[src/rtl/ifetch.sv]
// Instruction fetch stage: PC register, async instruction memory port, one-entry output slot.
// Optional IFETCH_ALIGN_CHECK_EN: keep redirect targets unmodified and fault on misaligned PCs.
module ifetch #(
  parameter logic [31:0] RESET_PC = 32'h0000_0000,
  parameter int          NMEM     = 256
) (
  input  logic        clk,
  input  logic        rst,
  output logic [31:0] im_addr,
  input  logic [31:0] im_data,
  output logic        out_valid,
  input  logic        out_ready,
  output logic [31:0] out_inst,
  output logic [31:0] out_pc,
  input  logic        redirect,
  input  logic [31:0] redirect_pc,
  output logic        fault,
  output logic [31:0] fault_pc,
  output logic [31:0] fetch_cnt
);
  typedef enum logic [1:0] {BOOT, RUN, FLT} state_t;

  localparam logic [31:0] LIMIT = 32'(NMEM * 4);

  state_t      state;
  logic [31:0] pc;
  logic [31:0] target;
  logic        load;
  logic        legal;

  assign im_addr = pc;
  assign load    = ~out_valid | out_ready;

`ifdef IFETCH_ALIGN_CHECK_EN
  assign target = redirect_pc;
  assign legal  = (pc < LIMIT) && (pc[1:0] == 2'b00);
`else
  assign target = {redirect_pc[31:2], 2'b00};
  assign legal  = (pc < LIMIT);
`endif

  always_ff @(posedge clk) begin
    if (rst) begin
      state     <= BOOT;
      pc        <= RESET_PC;
      out_valid <= 1'b0;
      out_inst  <= '0;
      out_pc    <= '0;
      fault     <= 1'b0;
      fault_pc  <= '0;
      fetch_cnt <= '0;
    end else begin
      case (state)
        BOOT: state <= RUN;
        RUN, FLT: begin
          if (redirect) begin
            // Redirect discards whatever sits in the slot, even if decode takes it now.
            pc        <= target;
            out_valid <= 1'b0;
            fault     <= 1'b0;
            state     <= RUN;
          end else if (state == RUN) begin
            if (out_valid && out_ready) fetch_cnt <= fetch_cnt + 32'd1;
            if (load) begin
              if (legal) begin
                out_inst  <= im_data;
                out_pc    <= pc;
                out_valid <= 1'b1;
                pc        <= pc + 32'd4;
              end else begin
                fault     <= 1'b1;
                fault_pc  <= pc;
                out_valid <= 1'b0;
                state     <= FLT;
              end
            end
          end
        end
        default: state <= BOOT;
      endcase
    end
  end
endmodule

[config.mk]
export PLATFORM = ihp-sg13g2
export DESIGN_NAME = ifetch
export DESIGN_NICKNAME = d
export VERILOG_FILES = /design/src/rtl/ifetch.sv
export SDC_FILE = /design/constraint.sdc
export NUM_CORES = 1
export LEC_CHECK = 0
export ABC_AREA = 1
export BUFFER_PORTS_ARGS = -buffer_cell sg13g2_buf_4
export CORE_ASPECT_RATIO = 2
export CORE_MARGIN = 35
export CORE_UTILIZATION = 57
export DETAILED_ROUTE_END_ITERATION = 8
export PLACE_DENSITY = 0.95
export SYNTH_ARGS = -nofsm -noshare
export SYNTH_HDL_FRONTEND = slang
export SYNTH_SLANG_ARGS = --single-unit
[constraint.sdc]
create_clock -name clk -period 5.9 [get_ports clk]
set_clock_uncertainty 0.1 [all_clocks]
set_input_delay 1.18 -clock clk [delete_from_list [all_inputs] [get_ports clk]]
set_output_delay 1.18 -clock clk [all_outputs]
set_load 0.03 [all_outputs]
==> metrics.txt, run 1 <==
status=finished with violations; failing checks=max-fanout violations; reg-to-reg startpoint=im_addr[2]$_SDFFE_PP0P_; Pleak=between 0.4 and 0.5 µW; largest cells by area after synthesis=dfrbpq_1 59%, a21oi_1 7.6%, o21ai_1 6.6%; fin nets=around 1300; Critical Path AT=approximately 3.7 ns; postcts setup bufs=0; fin area=19160 µm²; GPL Wtd Cong=0.5865; Final Hold Vio Count=0; Vias/cell=5.712; # rows=56; max-slew violations=0; final setup TNS=0 ns; Worst-Skew Late Latency=0.37 ns; maximum root-to-sink buffer count=3; RSZ-0062 raised after global routing=false; Power, Total=slightly above 3000 µW; die width=~180 µm; Yosys top cell by area=dfrbpq_1; Root Buffer=buf_8; multi-input combinational cell area=4449 µm²; FILL cells=757; DP Area=17650 µm²; period utilisation layout=59.52%; crit path kind=in -> reg; ANT nets after route=0; pin count of the biggest net entering global routing=17; CTS Buf Count=between 40 and 50; Pre-antenna DRT Iters=5; # Taps=0; CP required=6.04 ns; CTS tree=built; CTS HTree Levels=5; DR vias=around 7000; Worst Setup Start Kind=input pin; drt initial violations=466; DRC viols=0; R2R setup slack=2.76 ns; Worst R2R End=im_addr[31]$_SDFFE_PP0P_; routed len/inst=30.53 µm; Netlist cell types=30; first-pass GRT wire length=between 50 and 60 mm; fmax=~280 MHz; crit path time final=3.512 ns; Worst-Margin Slew=0.4372 ns; pins over their fanout limit=1; post-synthesis sequential area ratio=between 50 and 60%; clock tree sinks=158; Core ar.=22760 µm²; Routed WL=~38 mm; CP Capture Type=register; Hold Path Stages=1; DPL Wire Length=29.88 mm; PwrDens=about 160 nW/µm²; GRT Overall Usage=~9.8%; peak supply drop=2468 µV; Area growth syn-to-layout=45.01%; PostCTS Resize Cnt=0; Post-CTS Hold Buffers=0; Inserted Diodes=0; Hold Slack=0.1859 ns; Hold Path End=out_pc[26]$_SDFFE_PP0P_; layout cell share with drive strength beyond 1=24.55%; MaxCap Viol Count=0; Slew headroom=82.56%; min-delay src=out_pc[26]$_SDFFE_PP0P_; most common cell after layout, fill and taps aside=buf_4; die height=about 290 µm; Synth Instances=between 700 and 800; full die area=50690 µm²; CP max FO=8; most frequent cells in the layout=221 x buf_4, 158 x dfrbpq_1, 158 x tiehi, 111 x a21oi_1, 106 x inv_1; grt total ovfl=0; vias in the first global route=6771; Initial Util=~58%; hold crit path type=reg -> reg; synthesized cell area=~13000 µm²; Ports=230; R2R depth=16; syn avg cell area=around 17 µm²; setup violators final=0; register bit total from synthesis=about 160; initial antenna violation count=0; FF/Latch Area=7740 µm²; YS warnings=1; Clk pin slew, worst setup/hold paths=about 0.030 ns; port bufs=221; Synth top area share=~59%
==> area by class of cell <==
cell class	instances	area share, %
Sequential cell	158	40.39
Multi-Input combinational cell	466	23.22
Timing Repair Buffer	283	19.09
Clock buffer	49	7.850
Tie cell	164	6.212
Inverter	108	3.182
Clock inverter	2	0.05681
==> stage by stage <==
stage          util [%]  setup WS [ns]  instances
2_1_floorplan         -          2.449        949
3_3_place_gp      77.54          2.142       1179
3_5_place_dp      77.54          2.019       1179
4_1_cts           84.19          2.402       1230
5_1_grt           84.19          2.115       1230
6_report          84.19          2.388       1230
==> state kept, by name (all words and copies together) (netlist names) <==
name       count
fault          1
state          2
fetch_cnt     32
fault_pc      30
im_addr       30
out_inst      32
out_valid      1
out_pc        30
==> routing by layer <==
layer | global-route usage [%] | vias up | wire, µm
Metal3 | 14.37 | 275 | 16150
Metal1 | - | 3491 | -
Metal5 | 0 | - | 34
Metal2 | 25.49 | 3254 | 19410
Metal4 | 0.5491 | 6 | 1965
==> worst max-delay path by stage <==
stage	from	end	cells past startpoint
2_1_floorplan	redirect	fetch_cnt[26]$_SDFFE_PP0P_	26
3_3_place_gp	redirect	fetch_cnt[26]$_SDFFE_PP0P_	26
3_5_place_dp	redirect	fetch_cnt[26]$_SDFFE_PP0P_	26
4_1_cts	redirect	fetch_cnt[26]$_SDFFE_PP0P_	26
5_1_grt	redirect	fetch_cnt[26]$_SDFFE_PP0P_	26
6_report	redirect	fetch_cnt[26]$_SDFFE_PP0P_	26
==> report_power, final <==
group          internal, µW  switching (µW)
Combinational           123             205
Clock                   804             361
Sequential             1540            32.8
Total                  2460             598
==> logic make-up after synthesis <==
kind of cell	count (synthesis)	synth area share, %
AO/OA/AOI/OAI	226	16.12
XOR/XNOR	13	1.428
buffers and inverters	161	7.648
flip-flops	158	58.57
other	2	0.1098
AND/OR/NAND/NOR	227	16.12
==> synth_stat cells <==
cell type / number
and3_1: 23
inv_8: 1
nand4_1: 15
a221oi_1: 6
o21ai_1: 96
nor3_2: 8
a21oi_1: 111
and2_1: 1
nor3_1: 44
nor2b_2: 5
nor2_1: 46
inv_4: 1
buf_8: 1
nand2b_1: 9
buf_1: 52
nor2_2: 3
dfrbpq_1: 158
xnor2_1: 12
a21o_1: 13
nor4_1: 3
nor2b_1: 1
tiehi: 1
inv_2: 2
nor4_2: 2
xor2_1: 1
inv_1: 104
nand3_1: 9
nand2_2: 10
tielo: 1
nand2_1: 48
==> critical path, stage by stage <==
cell and delay (ns):
buf_4 0.08, inv_8 0.03, nand3_1 0.08, nor2_2 0.20, inv_4 0.10, nor2_2 0.10, nand2_2 0.07, nor2b_2 0.08
nand2_2 0.09, nor4_2 0.18, nand2_2 0.09, nor2b_2 0.09, nand2_2 0.09, nor4_2 0.17, nand2_2 0.09, nor2b_2 0.09
nand2_2 0.07, nor2_2 0.09, nand2_2 0.07, nor2b_2 0.08, nand2_2 0.08, nor3_2 0.13, nand2_2 0.09, nor2b_2 0.08
nor2_1 0.05, nor3_2 0.08
(Power assumes the default switching activity.)
==> inputs of run 2 (changes only) <==
CORE_UTILIZATION = 53   (was 57)
PLACE_DENSITY = 0.94   (was 0.95)
clock period = 3.4 ns   (was 5.9 ns; I/O delays follow)
==> run 2 against run 1 <==
Net effect: register-to-register slack worse by 2.3 ns; combinational power up 73%; utilization down 5.7 points; worst setup slack worse by 1.9 ns; die area up 5.1%; highest routed layer is now Metal4; wire length down 1.9%; the run still ends with max-fanout violations unresolved.
==> metrics.txt, run 2 (synthesis gave the netlist of run 1 again) <==
status=finished with violations (unchanged); failing checks=max-fanout violations (unchanged); grt total ovfl=0 (unchanged); Post-CTS Hold Buffers=0 (unchanged); Root Buffer=buf_8 (unchanged); pin count of the biggest net entering global routing=17 (unchanged); fmax=339.8 MHz; peak supply drop=3721 µV (was 2468 µV); Core ar.=24410 µm² (was 22760 µm²); postcts setup bufs=0 (unchanged); period utilisation layout=a little under 90%; die width=181.7 µm (was 177.7 µm); max-slew violations=0 (unchanged); FF/Latch Area=7740 µm² (unchanged); first-pass GRT wire length=52.94 mm (was 54.17 mm); most frequent cells in the layout=221 x buf_4, 158 x dfrbpq_1, 158 x tiehi, 111 x a21oi_1, 106 x inv_1 (unchanged); RSZ-0062 raised after global routing=false (unchanged); full die area=53280 µm² (was 50690 µm²); PostCTS Resize Cnt=0 (unchanged); Worst R2R End=im_addr[31]$_SDFFE_PP0P_ (unchanged); Routed WL=36.85 mm (was 37.55 mm); Pleak=0.4951 µW (was 0.4057 µW); Largest regs=fetch_cnt (32), out_inst (32) (unchanged); initial antenna violation count=0 (unchanged); min-delay src=out_pc[20]$_SDFFE_PP0P_ (was out_pc[26]$_SDFFE_PP0P_); delay-heaviest family, CP=simple AND/OR/NAND/NOR gates (unchanged); fin nets=1298 (unchanged); maximum root-to-sink buffer count=3 (unchanged); CTS HTree Levels=5 (unchanged); Slew headroom=83.46% (was 82.56%); Pre-antenna DRT Iters=4 (was 5); crit path cell chain=nand2_2, nor3_2, nand4_1, nor3_2, nand4_1, nor3_2, nand4_1, nor3_2, nand4_1, nor3_2, nand3_1, nor3_2, nand2_1, nand2_1, nand3_1, nand2_1, a21oi_1; vias in the first global route=6664 (was 6771); crit path kind=reg -> reg (was in -> reg); Ports=230 (unchanged); layout cell share with drive strength beyond 1=24.55% (unchanged); die height=293.3 µm (was 285.3 µm); MaxCap Viol Count=0 (unchanged); reg-to-reg startpoint=im_addr[2]$_SDFFE_PP0P_ (unchanged); PwrDens=277.5 nW/µm² (was 159.8 nW/µm²); CP required=3.54 ns (was 6.04 ns); setup violators final=0 (unchanged); Hold Slack=0.1823 ns (was 0.1859 ns); DPL Wire Length=29.22 mm (was 29.88 mm); Worst Setup Start Kind=register (was input pin); crit path time final=2.943 ns; Clk pin slew, worst setup/hold paths=0.03 ns (about the same); Final Hold Vio Count=0 (unchanged); clock tree sinks=158 (unchanged); final setup TNS=0 ns (unchanged); GPL Wtd Cong=0.5878 (was 0.5865); most common cell after layout, fill and taps aside=buf_4 (unchanged); # Taps=0 (unchanged); routed len/inst=29.96 µm (was 30.53 µm); Area growth syn-to-layout=45.01% (unchanged); cell mode on critical path=nor3_2 (was nand2_2); # rows=58 (was 56); CP max FO=5 (was 8); DR vias=6831 (was 7026); Hold Path Stages=1 (unchanged); hold crit path type=reg -> reg (unchanged); drt initial violations=364 (was 466); CP max stage delay=0.25 ns (was 0.20 ns); DRC viols=0 (unchanged); R2R setup slack=0.46 ns (was 2.76 ns); Bufs and invs on worst path=0 (was 3); Initial Util=54.12% (was 58.06%); Power, Total=5318 µW (was 3063 µW); CP Capture Type=register (unchanged); CTS tree=built (unchanged); Critical Path AT=3.08 ns (was 3.65 ns); GRT Overall Usage=9.110% (was 9.801%); pins over their fanout limit=1 (unchanged); Inserted Diodes=0 (unchanged); FILL cells=944 (was 757); Hold Path End=out_pc[20]$_SDFFE_PP0P_ (was out_pc[26]$_SDFFE_PP0P_); Worst-Margin Slew=0.4148 ns (was 0.4372 ns); CTS Buf Count=49 (unchanged); ANT nets after route=0 (unchanged); multi-input combinational cell area=4449 µm² (unchanged); Worst-Skew Late Latency=0.37 ns (about the same); port bufs=221 (unchanged); crit path from=im_addr[2]$_SDFFE_PP0P_ (was redirect); Vias/cell=5.554 (was 5.712); Crit-path slowest cell=nand4_1 (was nor2_2); R2R depth=17 (was 16)
## run 2: cell counts in the layout (fill, tap and decap cells not counted)
Identical to the previous run, type by type.
## run 2: worst max path at each step
stage                                       to  slack, ns  cells past startpoint
floorplan           fetch_cnt[26]$_SDFFE_PP0P_       0.45                     26
global placement    fetch_cnt[26]$_SDFFE_PP0P_       0.27                     26
detailed placement  fetch_cnt[26]$_SDFFE_PP0P_       0.12                     26
CTS                   im_addr[31]$_SDFFE_PP0P_       0.43                     17
global route          im_addr[31]$_SDFFE_PP0P_       0.12                     17
finish                im_addr[31]$_SDFFE_PP0P_       0.46                     17
## run 2: power breakdown
group / total [µW] / internal, µW / switching [µW]
sequential: 2720 / 2670 / 55.2
clock: 2030 / 1400 / 633
combinational: 567 / 213 / 354
total: 5320 / 4280 / 1040
## run 2: metal layers
layer   routed length (µm)  part of all wire (%)  global-route usage [%]
Metal5                   0                     0                       0
Metal2               19650                    53                   23.78
Metal3               15520                    42                   13.20
Metal4                1678                   4.6                  0.6522
## run 2: stage by stage
stage	worst slack [ns]	utilization [%]	cells	area (µm²)
5_1_grt	0.1194	78.49	1230	19160
6_report	0.4571	78.49	1230	19160
2_1_floorplan	0.4487	-	949	14390
3_5_place_dp	0.1186	72.28	1179	17650
3_3_place_gp	0.2720	72.28	1179	17650
4_1_cts	0.4251	78.49	1230	19160
## run 2: layout make-up
class                      instances  area share (%)
multi-input combinational        466           23.22
tie                              164           6.212
clock buffer                      49           7.850
timing repair buffer             283           19.09
sequential                       158           40.39
clock inverter                     2         0.05681
inverter                         108           3.182
## run 2: worst register-to-register path, stage by stage, from the launching register on
cell and delay, ns:
dfrbpq_1 0.23, nand2_2 0.09, nor3_2 0.09, nand4_1 0.21, nor3_2 0.10, nand4_1 0.19, nor3_2 0.18, nand4_1 0.25
nor3_2 0.21, nand4_1 0.22, nor3_2 0.19, nand3_1 0.25, nor3_2 0.17, nand2_1 0.09, nand2_1 0.05, nand3_1 0.07
nand2_1 0.06, a21oi_1 0.07
